**src/rtl/uart_rx_ctrl.sv**
```systemverilog
// UART receive sequencer: synchronizes rx, finds the start edge,
// samples each bit at its centre and strobes out the received word.
module uart_rx_ctrl #(
   parameter int CLKS_PER_BIT = 868,
   parameter int DATA_BITS    = 8
) (
   input  logic                 clk,
   input  logic                 rst,
   input  logic                 rx,
   output logic [DATA_BITS-1:0] data,
   output logic                 valid,
   output logic                 frame_err,
   output logic                 busy
);

   localparam int HALF = CLKS_PER_BIT / 2;
   localparam int CW   = $clog2(CLKS_PER_BIT);
   localparam int IW   = $clog2(DATA_BITS);

   localparam logic [CW-1:0] HALF_M1 = CW'(HALF - 1);
   localparam logic [CW-1:0] FULL_M1 = CW'(CLKS_PER_BIT - 1);
   localparam logic [IW-1:0] LAST    = IW'(DATA_BITS - 1);

   typedef enum logic [1:0] {IDLE, START, DATA, STOP} state_t;

   state_t               state, state_n;
   logic [CW-1:0]        cnt, cnt_n;
   logic [IW-1:0]        idx, idx_n;
   logic [DATA_BITS-1:0] sh, sh_n;
   logic [DATA_BITS-1:0] data_n;
   logic                 valid_n, ferr_n;
   logic                 sync1, rx_s, rx_q;
   logic                 fall;

   assign fall = !rx_s & rx_q;
   assign busy = (state != IDLE);

   always_ff @(posedge clk) begin
      if (rst) begin
         // Line-idle level, so leaving reset never looks like a start edge
         sync1     <= 1'b1;
         rx_s      <= 1'b1;
         rx_q      <= 1'b1;
         state     <= IDLE;
         cnt       <= '0;
         idx       <= '0;
         sh        <= '0;
         data      <= '0;
         valid     <= 1'b0;
         frame_err <= 1'b0;
      end else begin
         sync1     <= rx;
         rx_s      <= sync1;
         rx_q      <= rx_s;
         state     <= state_n;
         cnt       <= cnt_n;
         idx       <= idx_n;
         sh        <= sh_n;
         data      <= data_n;
         valid     <= valid_n;
         frame_err <= ferr_n;
      end
   end

   always_comb begin
      state_n = state;
      cnt_n   = cnt + 1'b1;
      idx_n   = idx;
      sh_n    = sh;
      data_n  = data;
      valid_n = 1'b0;
      ferr_n  = 1'b0;
      unique case (state)
         IDLE: begin
            cnt_n = '0;
            if (fall) state_n = START;
         end
         START: begin
            if (cnt == HALF_M1) begin
               cnt_n   = '0;
               idx_n   = '0;
               state_n = rx_s ? IDLE : DATA;
            end
         end
         DATA: begin
            if (cnt == FULL_M1) begin
               cnt_n = '0;
               sh_n  = {rx_s, sh[DATA_BITS-1:1]};
               if (idx == LAST) state_n = STOP;
               else             idx_n   = idx + 1'b1;
            end
         end
         STOP: begin
            if (cnt == FULL_M1) begin
               cnt_n   = '0;
               state_n = IDLE;
               data_n  = sh;
               valid_n = rx_s;
               ferr_n  = !rx_s;
            end
         end
         default: state_n = IDLE;
      endcase
   end

endmodule

```
**config.mk**
```make
export PLATFORM = ihp-sg13g2
export DESIGN_NAME = uart_rx_ctrl
export DESIGN_NICKNAME = d
export VERILOG_FILES = /design/src/rtl/uart_rx_ctrl.sv
export SDC_FILE = /design/constraint.sdc
export NUM_CORES = 1
export LEC_CHECK = 0
export BUFFER_PORTS_ARGS = -buffer_cell sg13g2_buf_2
export CAP_MARGIN = 0
export CELL_PAD_IN_SITES_DETAIL_PLACEMENT = 0
export CELL_PAD_IN_SITES_GLOBAL_PLACEMENT = 1
export CORE_UTILIZATION = 30
export CTS_CLUSTER_DIAMETER = 60
export DETAILED_ROUTE_END_ITERATION = 16
export HOLD_SLACK_MARGIN = 0.08
export PLACE_DENSITY = 0.63
export SLEW_MARGIN = 20
export SYNTH_ARGS = -nofsm -noshare
export SYNTH_HDL_FRONTEND = slang
export SYNTH_SLANG_ARGS = --single-unit
```
**constraint.sdc**
```tcl
create_clock -name clk -period 2.7 [get_ports clk]
set_clock_uncertainty 0.05 [all_clocks]
set_input_delay 0.27 -clock clk [delete_from_list [all_inputs] [get_ports clk]]
set_output_delay 0.27 -clock clk [all_outputs]
set_load 0.01 [all_outputs]
```
**ihp-sg13g2_excerpts/config.mk**
```make
# Some lines of ihp-sg13g2/config.mk
# The design's config.mk overrides what is set with ?=.
export DONT_USE_CELLS += \
sg13g2_lgcp_1 \
sg13g2_sighold \
sg13g2_slgcp_1 \
sg13g2_dfrbp_2
export IO_PLACER_V ?= Metal2
export IO_PLACER_H ?= Metal3
export CORE_MARGIN ?= 17.5
export PLACE_DENSITY ?= 0.65
export MIN_ROUTING_LAYER    ?= Metal2
export MAX_ROUTING_LAYER    ?= Metal5
```
**ihp-sg13g2_excerpts/tech.lef**
```lef
# Some lines of ihp-sg13g2/lef/sg13g2_tech.lef
LAYER Metal2
  TYPE ROUTING ;
  DIRECTION VERTICAL ;
  PITCH 0.48 ;
  WIDTH 0.20 ;
END Metal2
LAYER Metal3
  TYPE ROUTING ;
  DIRECTION HORIZONTAL ;
  PITCH 0.42 ;
  WIDTH 0.20 ;
END Metal3
LAYER Metal4
  TYPE ROUTING ;
  DIRECTION VERTICAL ;
  PITCH 0.48 ;
  WIDTH 0.20 ;
END Metal4
LAYER Metal5
  TYPE ROUTING ;
  DIRECTION HORIZONTAL ;
  PITCH 0.42 ;
  WIDTH 0.20 ;
END Metal5
# Some lines of ihp-sg13g2/lef/sg13g2_stdcell.lef
SITE CoreSite
  CLASS CORE ;
  SIZE 0.48 BY 3.78 ;
END CoreSite
```
**ihp-sg13g2_excerpts/setRC.tcl**
```tcl
# Some lines of ihp-sg13g2/setRC.tcl
# Resistance in kohm and capacitance in pF, per um of wire. Final timing uses extracted values instead.
set_layer_rc -layer Metal2 -resistance 2.53519E-03 -capacitance 1.69121E-04
set_layer_rc -layer Metal3 -resistance 1.54329E-03 -capacitance 1.82832E-04
set_layer_rc -layer Metal4 -resistance 6.31424E-04 -capacitance 1.66454E-04
set_layer_rc -layer Metal5 -resistance 6.84051E-04 -capacitance 8.57431E-05
set_wire_rc -signal -resistance 2.07259E-03 -capacitance 1.73072E-04
set_wire_rc -clock -resistance 2.48603E-03 -capacitance 1.44812E-04
```
**ihp-sg13g2_excerpts/cells.lib**
```liberty
/* An excerpt, not the whole library; the values are those that the flow read. Cells: for some kinds
   of gate, the type with the most total area after synthesis (run 1). Some cells of the worst setup
   path after layout (run 1) are included. Some of that path's arcs have their delay table, with
   only the index points near the path's slews and loads. Where several tables fit an arc's edges,
   the slowest sets its delay; tables that set no delay on this path are left out. The other tables
   are samples, cut to their first index points. Everything else is left out. */
/* ihp-sg13g2/lib/sg13g2_stdcell_typ_1p20V_25C.lib */
library (sg13g2_stdcell_typ_1p20V_25C) {
  delay_model : table_lookup;
  capacitive_load_unit (1,pf);
  leakage_power_unit : "1pW";
  time_unit : "1ns";
  voltage_unit : "1V";
  nom_temperature : 25;
  nom_voltage : 1.2;
  operating_conditions (sg13g2_stdcell_typ_1p20V_25C) {
    process : 1;
    temperature : 25;
    voltage : 1.2;
  }
  power_lut_template (POWER_7x7ds1) {
    variable_1 : input_transition_time;
    variable_2 : total_output_net_capacitance;
  }
  lu_table_template (TIMING_DELAY_7x7ds1) {
    variable_1 : input_net_transition;
    variable_2 : total_output_net_capacitance;
  }
  power_lut_template (passive_POWER_7x1ds1) {
    variable_1 : input_transition_time;
  }
  cell (sg13g2_a21oi_1) {
    area : 9.072;
    cell_leakage_power : 114.477;
    pin (Y) {
      direction : "output";
      function : "!((A1*A2)+B1)";
    }
    pin (A1) {
      direction : "input";
      capacitance : 0.00301392;
      rise_capacitance : 0.00298592;
      fall_capacitance : 0.00304192;
    }
    pin (A2) {
      direction : "input";
      capacitance : 0.00304949;
      rise_capacitance : 0.00309582;
      fall_capacitance : 0.00300316;
    }
    pin (B1) {
      direction : "input";
      capacitance : 0.00287829;
      rise_capacitance : 0.0029488;
      fall_capacitance : 0.00280779;
    }
  }
  cell (sg13g2_and2_1) {
    area : 9.072;
    pin (X) {
      direction : "output";
      function : "(A*B)";
      timing () {
        related_pin : "B";
        timing_sense : positive_unate;
        timing_type : combinational;
        cell_rise (TIMING_DELAY_7x7ds1) {
          index_1 ("0.0186, 0.0966");
          index_2 ("0.001, 0.0234, 0.039");
          values ( \
            "0.0708644, 0.139707, 0.183297", \
            "0.101782, 0.171414, 0.21506" \
          );
        }
      }
    }
    pin (A) {
      direction : "input";
      capacitance : 0.00254256;
      rise_capacitance : 0.00254437;
      fall_capacitance : 0.00254074;
    }
    pin (B) {
      direction : "input";
      capacitance : 0.00253612;
      rise_capacitance : 0.0025895;
      fall_capacitance : 0.00248274;
    }
  }
  cell (sg13g2_buf_1) {
    area : 7.2576;
    pin (X) {
      direction : "output";
      function : "A";
      timing () {
        related_pin : "A";
        timing_sense : positive_unate;
        timing_type : combinational;
        cell_fall (TIMING_DELAY_7x7ds1) {
          index_1 ("0.3294, 0.6408");
          index_2 ("0.001, 0.0234, 0.039");
          values ( \
            "0.132725, 0.194589, 0.229552", \
            "0.16867, 0.237272, 0.27227" \
          );
        }
      }
    }
    pin (A) {
      direction : "input";
      capacitance : 0.00226339;
      rise_capacitance : 0.00229273;
      fall_capacitance : 0.00223405;
    }
  }
  cell (sg13g2_dfrbpq_1) {
    area : 48.9888;
    cell_leakage_power : 510.516;
    pin (Q) {
      direction : "output";
      function : "IQ";
    }
    pin (CLK) {
      direction : "input";
      capacitance : 0.00276968;
      rise_capacitance : 0.00296935;
      fall_capacitance : 0.00253673;
      internal_power () {
        rise_power (passive_POWER_7x1ds1) {
          index_1 ("0.0186, 0.0966");
          values ( \
            "0.0110468, 0.0106605" \
          );
        }
      }
    }
    pin (D) {
      direction : "input";
      capacitance : 0.00141962;
      rise_capacitance : 0.00140953;
      fall_capacitance : 0.00142972;
    }
    pin (RESET_B) {
      direction : "input";
      capacitance : 0.00508666;
      rise_capacitance : 0.00509659;
      fall_capacitance : 0.00507838;
    }
    ff (IQ,IQN) {
      clear : "RESET_B'";
      clocked_on : "CLK";
      next_state : "D";
    }
  }
  cell (sg13g2_mux2_1) {
    area : 18.144;
    cell_leakage_power : 246.339;
    pin (X) {
      direction : "output";
      function : "(!S*A0)+(S*A1)";
    }
    pin (A0) {
      direction : "input";
      capacitance : 0.00278055;
      rise_capacitance : 0.00282301;
      fall_capacitance : 0.00273808;
    }
    pin (A1) {
      direction : "input";
      capacitance : 0.00288461;
      rise_capacitance : 0.0029269;
      fall_capacitance : 0.00284232;
    }
    pin (S) {
      direction : "input";
      capacitance : 0.00505031;
      rise_capacitance : 0.00509659;
      fall_capacitance : 0.00500403;
    }
  }
  cell (sg13g2_mux2_2) {
    area : 19.9584;
    pin (X) {
      direction : "output";
      function : "(!S*A0)+(S*A1)";
      timing () {
        related_pin : "S";
        timing_sense : negative_unate;
        timing_type : combinational;
        when : "(A0 * !A1)";
        cell_rise (TIMING_DELAY_7x7ds1) {
          index_1 ("0.0966, 0.174");
          index_2 ("0.001, 0.0468");
          values ( \
            "0.161034, 0.238787", \
            "0.181965, 0.259622" \
          );
        }
      }
    }
    pin (A0) {
      direction : "input";
      capacitance : 0.00277208;
      rise_capacitance : 0.00281155;
      fall_capacitance : 0.0027326;
    }
    pin (A1) {
      direction : "input";
      capacitance : 0.00287527;
      rise_capacitance : 0.00291488;
      fall_capacitance : 0.00283566;
    }
    pin (S) {
      direction : "input";
      capacitance : 0.00504218;
      rise_capacitance : 0.0050886;
      fall_capacitance : 0.00499575;
    }
  }
  cell (sg13g2_nand2_1) {
    area : 7.2576;
    cell_leakage_power : 81.2456;
    pin (Y) {
      direction : "output";
      function : "!(A*B)";
      internal_power () {
        related_pin : "B";
        rise_power (POWER_7x7ds1) {
          index_1 ("0.0186, 0.0966, 0.174");
          index_2 ("0.001, 0.0234");
          values ( \
            "0.00191815, 0.00206323", \
            "0.00176814, 0.00192937", \
            "0.00188254, 0.00186873" \
          );
        }
      }
    }
    pin (A) {
      direction : "input";
      capacitance : 0.00288593;
      rise_capacitance : 0.00292764;
      fall_capacitance : 0.00284422;
    }
    pin (B) {
      direction : "input";
      capacitance : 0.00297812;
      rise_capacitance : 0.00309603;
      fall_capacitance : 0.0028602;
    }
  }
  cell (sg13g2_nand4_1) {
    area : 10.8864;
    pin (Y) {
      direction : "output";
      function : "!(A*B*C*D)";
      timing () {
        related_pin : "C";
        timing_sense : negative_unate;
        timing_type : combinational;
        cell_fall (TIMING_DELAY_7x7ds1) {
          index_1 ("0.174, 0.3294, 0.6408");
          index_2 ("0.0234, 0.039");
          values ( \
            "0.31317, 0.436788", \
            "0.359991, 0.487556", \
            "0.43981, 0.57861" \
          );
        }
      }
    }
    pin (A) {
      direction : "input";
      capacitance : 0.00287103;
      rise_capacitance : 0.00290247;
      fall_capacitance : 0.00283958;
    }
    pin (B) {
      direction : "input";
      capacitance : 0.00301034;
      rise_capacitance : 0.00310698;
      fall_capacitance : 0.00291369;
    }
    pin (C) {
      direction : "input";
      capacitance : 0.00302907;
      rise_capacitance : 0.00313842;
      fall_capacitance : 0.00291972;
    }
    pin (D) {
      direction : "input";
      capacitance : 0.00299934;
      rise_capacitance : 0.00312127;
      fall_capacitance : 0.00287742;
    }
  }
}
```
# Use of the excerpt's cells after synthesis (run 1)
# synth_cells_by_type
cell	n	area_um2
dfrbpq_1	36	1763.6
nand2_1	28	203.2
a21oi_1	15	136.1
mux2_1	7	127.0
and2_1	8	72.6
nand4_1	5	54.4
buf_1	4	29.0
mux2_2	1	20.0
types not in the excerpt (22)	69	678.5
total	173	3084.4

# Worst setup path after layout (run 1), arc by arc
# Loads are pin plus wire capacitance. Wire resistance can move a delay away from a plain table lookup.
# layout_path_start
kind	reg2reg
launch_clk_at_ns	0.2210
# layout_arcs
cell	arc	edges	wire_delay_in_ns	in_slew_ns	fanout	load_pF	cell_delay_ns
dfrbpq_1	CLK->Q	rise->rise	0.0000	0.0394	6	0.0286	0.2460
nand2_2	A->Y	rise->fall	0.0002	0.1214	2	0.0121	0.0836
nor4_2	C->Y	fall->rise	0.0001	0.0622	8	0.0346	0.3072
nand4_1	C->Y	rise->fall	0.0006	0.3369	6	0.0322	0.4340
buf_1	A->X	fall->fall	0.0007	0.3879	6	0.0380	0.2351
mux2_2	S->X	fall->rise	0.0003	0.1256	1	0.0030	0.1724
and2_1	B->X	rise->rise	0.0000	0.0300	1	0.0020	0.0784
# layout_path_end
t_arrival_ns	1.7796
required_time_ns	2.7577
slack_ns	0.9781

==> results by group, run 1 <==
Clocking
  • TritonCTS clock tree: done
  • Clock slew at reported path FFs: ~40 ps
  • Number of buffers inserted during clock tree synthesis: 9
  • Buffer levels on the longest clock path: 2
  • TritonCTS sink count: 36
  • Clock Tree Root: sg13g2_buf_4
  • Worst-Skew Late Latency: 230 ps
  • Depth of the CTS H-tree: 3
  • Post-cts gate resize count: 0
  • Number of post-CTS setup repair buffers: 0
  • # hold bufs at CTS: 0

Global route
  • Pin count of the biggest net entering global routing: 9
  • Total congestion overflow: 0
  • Number of global-route vias before repair: about 1300
  • Total Routing Usage GR: ~3.9%
  • Wire length of the first global-routing pass: between 7000 and 8000 um
  • Antenna violations before repair: 0

Setup path
  • Number of cells traversed by the worst register-to-register path: 6
  • Crit path capture type: flip-flop
  • Worst Path Max Fanout: 8
  • Internal reg-to-reg setup slack: approximately 980 ps
  • Classification of the worst setup path: flip-flop to flip-flop
  • CP peak stage delay: around 430 ps
  • Slowest cell on the critical path: sg13g2_nand4_1
  • Kind of start point of the critical path: flip-flop
  • Required @ worst endpoint: 2760 ps
  • Arrival time of data at the critical path endpoint: approximately 1800 ps
  • Worst path cell trace: nand2_2, nor4_2, nand4_1, buf_1, mux2_2, and2_1
  • Total number of cells along the worst setup path: 6
  • Largest delay share family, worst path: simple AND/OR/NAND/NOR gates
  • Count of buffer and inverter cells on the critical path: 1

Yosys
  • Number of unique standard cell types used by synthesis: 30
  • Post-synthesis instance total: between 150 and 200
  • Post-synthesis cell area: slightly above 3000 sq um
  • Main flop type after synthesis: sg13g2_dfrbpq_1
  • Leading cell types by total area after synthesis: sg13g2_dfrbpq_1 57%, sg13g2_nand2_1 6.6%, sg13g2_a21oi_1 4.4%
  • Most frequent cell after synthesis: sg13g2_dfrbpq_1
  • Share of the yosys chip area belonging to registers: a little under three fifths
  • Yosys top cell by area: sg13g2_dfrbpq_1
  • Most frequent cells after synthesis: 36 x sg13g2_dfrbpq_1, 28 x sg13g2_nand2_1, 15 x sg13g2_a21oi_1
  • Warnings, synthesis: 1
  • Total of flip-flops plus latches after synthesis: 36
  • Synth top area share: a little under three fifths
  • Mean instance size in the synthesized netlist: ~18 sq um

Routing
  • First drt pass iteration count: 4
  • Detail Route Metal4 WL: 47 um
  • Number of DRC markers in iteration 0: 77
  • Remaining antenna violation count: 0
  • Metal2 WL: between 2000 and 3000 um
  • Routed length per instance: 19.54 um
  • Wire length after detailed routing: roughly 4600 um
  • Metal3 layer wire length in the routed design: 1983 um
  • Total number of vias: roughly 1200
  • Final routed DRC violation total: 0
  • Mean number of vias per cell: roughly 5.2

Die
  • Tapcell count: 0
  • Die extent in y: ~140 um
  • Std-Cell Core Area: ~10000 sq um
  • Cell row count: 26
  • Die Span X: 136.4 um
  • Initial Util: between 30% and 40%
  • Full die area: ~19000 sq um
  • Total I/O pin count: 14

Finish
  • Area taken by flip-flops and latches: 1764 sq um
  • Post-route cell area: between 3000 and 4000 sq um
  • Layout Nets: approximately 240
  • Area of the multi-input gates: approximately 1200 sq um
  • Relative area change from synthesis to final layout: 16.94%
  • Antenna diode instance count: 0
  • Non-Filler Instances: around 240
  • Share of final-layout standard cells stronger than drive strength 1: about 11%
  • Fill count: around 650

Timing
  • Portion of the clock cycle consumed by the worst path in the final layout: between 60% and 70%
  • Final count of negative-setup-slack endpoints: 0
  • Summed negative setup slack over all endpoints: 0 ps
  • Number of max-fanout violations in the final report: 0
  • Final Hold Vio Count: 0
  • Max-slew headroom at the worst pin: 80.40%
  • Final Max Slew Viols: 0
  • Maximum achievable frequency: slightly below 0.6 GHz
  • Pin slew with the least headroom to its limit: 491.5 ps
  • Tmin final: about 1700 ps
  • RSZ-0062 raised after global routing: no

Place
  • Placed Cells incl. Taps: ~220
  • Final GP Congestion: 0.4510
  • Estimated wirelength of the detail-placed design: around 3500 um
  • Post-DP Area: about 3500 sq um
  • Number of input and output port buffers inserted: 13

Job
  • Max-capacitance violation count: 0

Pwr
  • Peak supply drop: 1.284 mV
  • Leak Pwr: between 400 and 500 nW
  • Power Dens Cells: roughly 280 nW/um^2

Min path
  • Instance count along the most critical hold path: 2
  • Class of the tightest hold or removal check: primary input to flip-flop

Status
  • Status: complete, no violations
[cell families (layout without fill, tap and decap cells)]
group | Yosys count | after routing | share of synthesized area [%]
other cells | 1 | 36 | 0.2353
compound gates | 22 | 22 | 6.998
flops | 36 | 36 | 57.18
xor+xnor | 9 | 9 | 4.235
simple gates | 83 | 83 | 23.47
buf+inv | 14 | 41 | 3.118
mux | 8 | 8 | 4.765
[sequential cells by signal, indices dropped and copies added (netlist names)]
register   cells
data           8
frame_err      1
idx            3
rx_q           1
state          2
rx_s           1
cnt           10
sh             8
valid          1
sync1          1
[cell usage in the layout (no fill, tap or decap), types with 5 or more instances in the layout]
cell type / netlist / final
sg13g2_nand4_1: 5 / 5
sg13g2_xnor2_1: 5 / 5
sg13g2_buf_1: 4 / 7
sg13g2_and2_1: 8 / 8
sg13g2_nand2b_1: 5 / 5
sg13g2_buf_2: 1 / 13
sg13g2_nor2_1: 13 / 13
sg13g2_nor3_1: 6 / 6
sg13g2_nand3_1: 6 / 6
sg13g2_a21oi_1: 15 / 15
sg13g2_inv_1: 8 / 12
sg13g2_buf_4: 1 / 9
sg13g2_nand2_1: 28 / 28
sg13g2_tiehi: 1 / 36
sg13g2_dfrbpq_1: 36 / 36
sg13g2_mux2_1: 7 / 7
[final timing paths]
path              startpoint  endpoint
setup / recovery      cnt[0]   data[7]
hold / removal            rx     sync1
setup reg to reg      cnt[0]   data[7]
hold reg to reg        sync1      rx_s
[power breakdown]
group | switching [W] | internal [W]
clock network | 0.000126 | 0.000126
logic | 0.0000222 | 0.0000101
registers | 0.00000515 | 0.000723
[area by class of cell]
type | instances | area share (%)
multi-input combinational | 122 | 33.75
sequential | 36 | 48.89
inverter | 8 | 1.207
tie | 36 | 7.243
timing repair buffer | 20 | 4.678
clock inverter | 4 | 0.6036
clock buffer | 9 | 3.622
[metal layers]
metal | part of all wire [%] | track usage (%) | vias to the layer above
Metal1 | - | - | 694
Metal2 | 56 | 9.776 | 516
Metal3 | 43 | 6.156 | 20
Metal4 | 1.0 | 0 | 2
Metal5 | 0.087 | 0 | -
[worst reg2reg max path, delay by kind of cell (launching register included)]
kind	cells	stage delay, ps
AND/OR/NAND/NOR	4	900
flip-flops	1	250
buffers and inverters	1	240
multiplexers	1	170
[metrics by stage]
step	worst slack (ps)	total power [W]	utilization, %	hold WS, ps
floorplan	1439	0.0007593	-	216.5
global placement	1017	0.0007697	34.87	221.3
detailed placement	979.2	0.0007689	34.87	222.7
CTS	953.2	0.001023	36.41	143.5
global route	785.7	0.001054	36.41	132.3
finish	978.1	0.001013	36.41	153.8
Power figures use the tool's default switching activity.
==> run 2, diff against run 1 <==
- PLACE_DENSITY: 0.63 -> 0.65
- clock period: 2.7 -> 1.55 ns (I/O delays scaled with it)
==> results by group, run 2 (synthesis results as in run 1) <==
Timing
  • Final Max Slew Viols: 0 (unchanged)
  • Pin slew with the least headroom to its limit: 232.2 ps (-259.3 ps)
  • RSZ-0062 raised after global routing: no
  • Max-slew headroom at the worst pin: 90.74% (+10 points)
  • Number of max-fanout violations in the final report: 0 (unchanged)
  • Final count of negative-setup-slack endpoints: 0 (unchanged)
  • Final Hold Vio Count: 0 (unchanged)
  • Maximum achievable frequency: 0.7526 GHz (+30%)
  • Tmin final: 1329 ps (-393.1 ps)
  • Portion of the clock cycle consumed by the worst path in the final layout: 85.73% (+22 points)
  • Summed negative setup slack over all endpoints: 0 ps (unchanged)
  • Worst-case hold slack: 181.5 ps (+27.62 ps)

Setup path
  • Kind of start point of the critical path: flip-flop
  • Slowest cell on the critical path: sg13g2_dfrbpq_1
  • Worst Path Max Fanout: 8 (unchanged)
  • Arrival time of data at the critical path endpoint: 1390 ps (-390 ps)
  • End of the worst register-to-register path: data[7]
  • Crit path launch: cnt[0]
  • Number of cells traversed by the worst register-to-register path: 6 (unchanged)
  • Internal reg-to-reg setup slack: 220 ps (-760 ps)
  • Required @ worst endpoint: 1610 ps (-1150 ps)
  • Critical path capture point: data[7]
  • Crit path capture type: flip-flop
  • Launching point of the worst reg2reg path: cnt[0]
  • Classification of the worst setup path: flip-flop to flip-flop
  • CP peak stage delay: 250 ps (-180 ps)
  • Worst path cell trace: nand2_2, nor4_2, nand4_1, buf_1, mux2_2, and2_1

Finish
  • Layout Nets: 242 (+2.5%)
  • Leading cell types in the layout, fill and taps excluded: 36 x sg13g2_dfrbpq_1, 36 x sg13g2_tiehi, 28 x sg13g2_nand2_1, 15 x sg13g2_a21oi_1
  • Area of the multi-input gates: 1217 sq um (unchanged)
  • Area taken by flip-flops and latches: 1764 sq um (unchanged)
  • Share of final-layout standard cells stronger than drive strength 1: 10.79% (-0.28 points)
  • Relative area change from synthesis to final layout: 18.65%
  • Number of flip-flops under the largest register name: 10 (unchanged)
  • Fill count: 658 (+1.4%)
  • Largest register by flop count: cnt
  • Largest registers: cnt x10, data x8, sh x8
  • Antenna diode instance count: 0 (unchanged)

Routing
  • Metal3 layer wire length in the routed design: 2064 um (+4.1%)
  • Final routed DRC violation total: 0 (unchanged)
  • Routed length per instance: 18.78 um (-3.9%)
  • Detail Route Metal4 WL: 33 um (-30%)
  • Mean number of vias per cell: 5.133 (-2.1%)
  • Total number of vias: 1237 (+0.41%)
  • Metal2 WL: 2428 um (-5.0%)
  • Wire length after detailed routing: 4526 um (-1.4%)
  • Number of DRC markers in iteration 0: 30 (-61%)
  • First drt pass iteration count: 4 (unchanged)
  • Remaining antenna violation count: 0 (unchanged)

Global route
  • Antenna violations before repair: 0 (unchanged)
  • Pin count of the biggest net entering global routing: 9 (unchanged)
  • Total congestion overflow: 0 (unchanged)
  • Total Routing Usage GR: 3.763% (-0.12 points)
  • Wire length of the first global-routing pass: 7524 um (-3.0%)
  • Number of global-route vias before repair: 1327 (+5.7%)

Clocking
  • Buffer levels on the longest clock path: 2 (unchanged)
  • Clock Tree Root: sg13g2_buf_4
  • TritonCTS sink count: 36 (unchanged)
  • Clock slew at reported path FFs: 50 ps (about the same)
  • Number of post-CTS setup repair buffers: 0 (unchanged)
  • # hold bufs at CTS: 1 (+1)
  • Post-cts gate resize count: 0 (unchanged)
  • Depth of the CTS H-tree: 3 (unchanged)
  • Number of buffers inserted during clock tree synthesis: 9 (unchanged)
  • Worst-Skew Late Latency: 230 ps (about the same)
  • TritonCTS clock tree: done

Die
  • Full die area: 18610 sq um (unchanged)
  • Die extent in y: 136.4 um (unchanged)
  • Cell row count: 26 (unchanged)
  • Die Span X: 136.4 um (unchanged)
  • Std-Cell Core Area: 9907 sq um (unchanged)
  • Total I/O pin count: 14 (unchanged)
  • Tapcell count: 0 (unchanged)
  • Initial Util: 31.14% (unchanged)

Place
  • Estimated wirelength of the detail-placed design: 3483 um (-0.56%)
  • Number of input and output port buffers inserted: 13 (unchanged)
  • Final GP Congestion: 0.4451 (-1.3%)

Pwr
  • Leak Pwr: 397.8 nW (-0.75%)
  • Peak supply drop: 4.150 mV (+220%)
  • Power Dens Cells: 482.4 nW/um^2 (+72%)

Status
  • Status: complete, no violations

Job
  • Max-capacitance violation count: 0 (unchanged)

Min path
  • Class of the tightest hold or removal check: primary input to flip-flop
## run 2: cell types whose count changed in the layout (fill, tap and decap cells not counted), sizes merged
| cell | change |
|---|---|
| buf | +5 |
| dlygate4sd3 | +1 |
## run 2: worst min-delay path by stage
stage / slack [ps] / from / depth (start not counted) / end
2_1_floorplan: 210 / rx / 1 / sync1
6_report: 180 / rst / 3 / sh[7]
3_3_place_gp: 220 / sync1 / 1 / rx_s
5_1_grt: 190 / rst / 3 / cnt[7]
4_1_cts: 190 / rst / 3 / sh[7]
3_5_place_dp: 220 / sync1 / 1 / rx_s
## run 2: per-layer routing
layer / part of all wire (%) / GRT usage (%)
Metal2: 54 / 8.910
Metal3: 46 / 6.410
Metal4: 0.73 / 0
Metal5: 0 / 0
## run 2: metrics by stage
| step | power (W) | std cells | util (%) | cell area, sq um | setup WS [ps] |
|---|---|---|---|---|---|
| 5_1_grt | 0.001835 | 241 | 36.94 | 3660 | 105.4 |
| 3_5_place_dp | 0.001341 | 227 | 35.24 | 3491 | 238.9 |
| 6_report | 0.001765 | 241 | 36.94 | 3660 | 221.2 |
| 3_3_place_gp | 0.001342 | 227 | 35.24 | 3491 | 273.5 |
| 4_1_cts | 0.001787 | 241 | 36.94 | 3660 | 214.9 |
| 2_1_floorplan | 0.001323 | 208 | - | 3339 | 288.7 |
## run 2: cell type report
class	instances	area share (%)
multi-input cells	122	33.27
tie cells	36	7.139
clock inverters	4	0.5949
clock buffers	9	3.570
repair buffers	26	6.049
flip-flops and latches	36	48.19
inverters	8	1.190
## run 2: worst max-delay path: cells and delay by family (launching register included)
kind | cells | cell delay [ps]
flops | 1 | 250
simple gates | 4 | 530
buf+inv | 1 | 200
mux | 1 | 180
## run 2: power breakdown
part / switching [W] / internal (W)
registers: 0.00000853 / 0.00126
clock network: 0.000217 / 0.000220
logic: 0.0000403 / 0.0000194
total: 0.000266 / 0.00150
==> run 3, diff against run 2 <==
- CELL_PAD_IN_SITES_DETAIL_PLACEMENT: 0 -> default
- CELL_PAD_IN_SITES_GLOBAL_PLACEMENT: 1 -> default
- HOLD_SLACK_MARGIN: 0.08 -> 0.02
- PLACE_DENSITY: 0.65 -> 0.57
==> results by group, run 3 (synthesis results as in run 1) <==
Clocking
  • # hold bufs at CTS: 0 (-1)
  • Clock Tree Root: sg13g2_buf_4
  • Depth of the CTS H-tree: 3 (unchanged)
  • TritonCTS sink count: 36 (unchanged)
  • Number of post-CTS setup repair buffers: 0 (unchanged)
  • TritonCTS clock tree: done
  • Number of buffers inserted during clock tree synthesis: 9 (unchanged)
  • Clock slew at reported path FFs: 40 ps (about the same)
  • Post-cts gate resize count: 0 (unchanged)
  • Worst-Skew Late Latency: 220 ps (about the same)
  • Buffer levels on the longest clock path: 2 (unchanged)

Global route
  • Total congestion overflow: 0 (unchanged)
  • Wire length of the first global-routing pass: 7221 um (-4.0%)
  • Pin count of the biggest net entering global routing: 9 (unchanged)
  • Total Routing Usage GR: 3.674% (-0.089 points)
  • Antenna violations before repair: 0 (unchanged)
  • Number of global-route vias before repair: 1231 (-7.2%)

Die
  • Std-Cell Core Area: 9907 sq um (unchanged)
  • Cell row count: 26 (unchanged)
  • Total I/O pin count: 14 (unchanged)
  • Initial Util: 31.14% (unchanged)
  • Die Span X: 136.4 um (unchanged)
  • Full die area: 18610 sq um (unchanged)
  • Tapcell count: 0 (unchanged)
  • Die extent in y: 136.4 um (unchanged)

Timing
  • Worst-case hold slack: 47.23 ps (-134.2 ps)
  • Portion of the clock cycle consumed by the worst path in the final layout: 86.02% (+0.29 points)
  • Summed negative setup slack over all endpoints: 0 ps (unchanged)
  • Number of max-fanout violations in the final report: 0 (unchanged)
  • Pin slew with the least headroom to its limit: 233.3 ps (+1.130 ps)
  • Final Max Slew Viols: 0 (unchanged)
  • Tmin final: 1333 ps (+4.559 ps)
  • Final count of negative-setup-slack endpoints: 0 (unchanged)
  • Final Hold Vio Count: 0 (unchanged)
  • Max-slew headroom at the worst pin: 90.70% (about the same)
  • RSZ-0062 raised after global routing: no
  • Maximum achievable frequency: 0.7500 GHz (-0.34%)

Finish
  • Area of the multi-input gates: 1217 sq um (unchanged)
  • Layout Nets: 241 (-0.41%)
  • Leading cell types in the layout, fill and taps excluded: 36 x sg13g2_dfrbpq_1, 36 x sg13g2_tiehi, 28 x sg13g2_nand2_1, 15 x sg13g2_a21oi_1
  • Largest register by flop count: cnt
  • Area taken by flip-flops and latches: 1764 sq um (unchanged)
  • Fill count: 655 (-0.46%)
  • Share of the core filled with cells: 36.78% (-0.16 points)
  • Share of final-layout standard cells stronger than drive strength 1: 10.83% (+0.045 points)
  • Antenna diode instance count: 0 (unchanged)
  • Largest registers: cnt x10, data x8, sh x8
  • Relative area change from synthesis to final layout: 18.12%
  • Number of flip-flops under the largest register name: 10 (unchanged)

Pwr
  • Leak Pwr: 398.2 nW (about the same)
  • Peak supply drop: 2.611 mV (-37%)
  • Power Dens Cells: 480.8 nW/um^2 (-0.33%)

Routing
  • Metal2 WL: 2316 um (-4.6%)
  • Detail Route Metal4 WL: 55 um (+67%)
  • Metal3 layer wire length in the routed design: 2019 um (-2.2%)
  • Highest metal layer with signal wires: Metal4
  • Mean number of vias per cell: 5.067 (-1.3%)
  • First drt pass iteration count: 4 (unchanged)
  • Total number of vias: 1216 (-1.7%)
  • Wire length after detailed routing: 4390 um (-3.0%)
  • Routed length per instance: 18.29 um (-2.6%)
  • Remaining antenna violation count: 0 (unchanged)
  • Number of DRC markers in iteration 0: 56 (+87%)
  • Final routed DRC violation total: 0 (unchanged)

Min path
  • Class of the tightest hold or removal check: primary input to flip-flop
  • Hold path startpoint: rx
  • Terminating pin of the worst hold path: sync1
  • Instance count along the most critical hold path: 2 (-1)

Setup path
  • Number of cells traversed by the worst register-to-register path: 6 (unchanged)
  • Crit path capture type: flip-flop
  • Launching point of the worst reg2reg path: cnt[0]
  • Arrival time of data at the critical path endpoint: 1390 ps (about the same)
  • Required @ worst endpoint: 1610 ps (about the same)
  • Internal reg-to-reg setup slack: 220 ps (about the same)
  • Worst Path Max Fanout: 7 (-1)
  • End of the worst register-to-register path: data[2]
  • Kind of start point of the critical path: flip-flop
  • Classification of the worst setup path: flip-flop to flip-flop

Place
  • Final GP Congestion: 0.4513 (+1.4%)
  • Estimated wirelength of the detail-placed design: 3362 um (-3.5%)
  • Number of input and output port buffers inserted: 13 (unchanged)

Status
  • Status: complete, no violations

Job
  • Max-capacitance violation count: 0 (unchanged)
==> run 3: cell count changes in the layout (fill, tap and decap cells not counted), sizes merged <==
| cell | change |
|---|---|
| dlygate4sd3 | -1 |
==> run 3: routing by layer <==
| metal | track usage (%) | vias up |
|---|---|---|
| Metal5 | 0 | - |
| Metal4 | 0 | 0 |
| Metal3 | 6.273 | 8 |
| Metal2 | 8.681 | 500 |
| Metal1 | - | 708 |
==> run 3: worst max-delay path, stage by stage, from the launching register on <==
cell             delay [ps]
sg13g2_dfrbpq_1         250
sg13g2_nand2_2           90
sg13g2_nor4_2           230
sg13g2_nand4_1          180
sg13g2_buf_1            180
sg13g2_mux2_1           160
sg13g2_and2_1            80
==> run 3: layout make-up <==
cell class	count	area share (%)
clock buffers	9	3.586
inverters	8	1.195
clock inverters	4	0.5976
repair buffers	25	5.627
tie cells	36	7.171
multi-input cells	122	33.42
flip-flops and latches	36	48.41
==> run 3: per-stage QoR <==
| stage | worst slack [ps] | area, sq um | power (W) | instances |
|---|---|---|---|---|
| 2_1_floorplan | 288.7 | 3339 | 0.001323 | 208 |
| 5_1_grt | 80.19 | 3643 | 0.001819 | 240 |
| 3_3_place_gp | 261.5 | 3491 | 0.001342 | 227 |
| 4_1_cts | 217.5 | 3643 | 0.001768 | 240 |
| 6_report | 216.7 | 3643 | 0.001752 | 240 |
| 3_5_place_dp | 228.3 | 3491 | 0.001341 | 227 |
==> run 3: how the worst max path moves through the flow <==
stage                 from       to  slack [ps]  cells past startpoint
finish              cnt[0]  data[2]         220                      6
global route        cnt[0]  data[4]          80                      6
CTS                 cnt[0]  data[1]         220                      6
detailed placement  cnt[0]  data[1]         230                      6
global placement    cnt[0]  data[4]         260                      6
floorplan           cnt[0]  data[0]         290                      6
==> run 3: power by group <==
part / switching (W) / internal, W / total (W)
clock: 0.000205 / 0.000220 / 0.000425
sequential: 0.00000879 / 0.00126 / 0.00127
combinational: 0.0000400 / 0.0000180 / 0.0000580
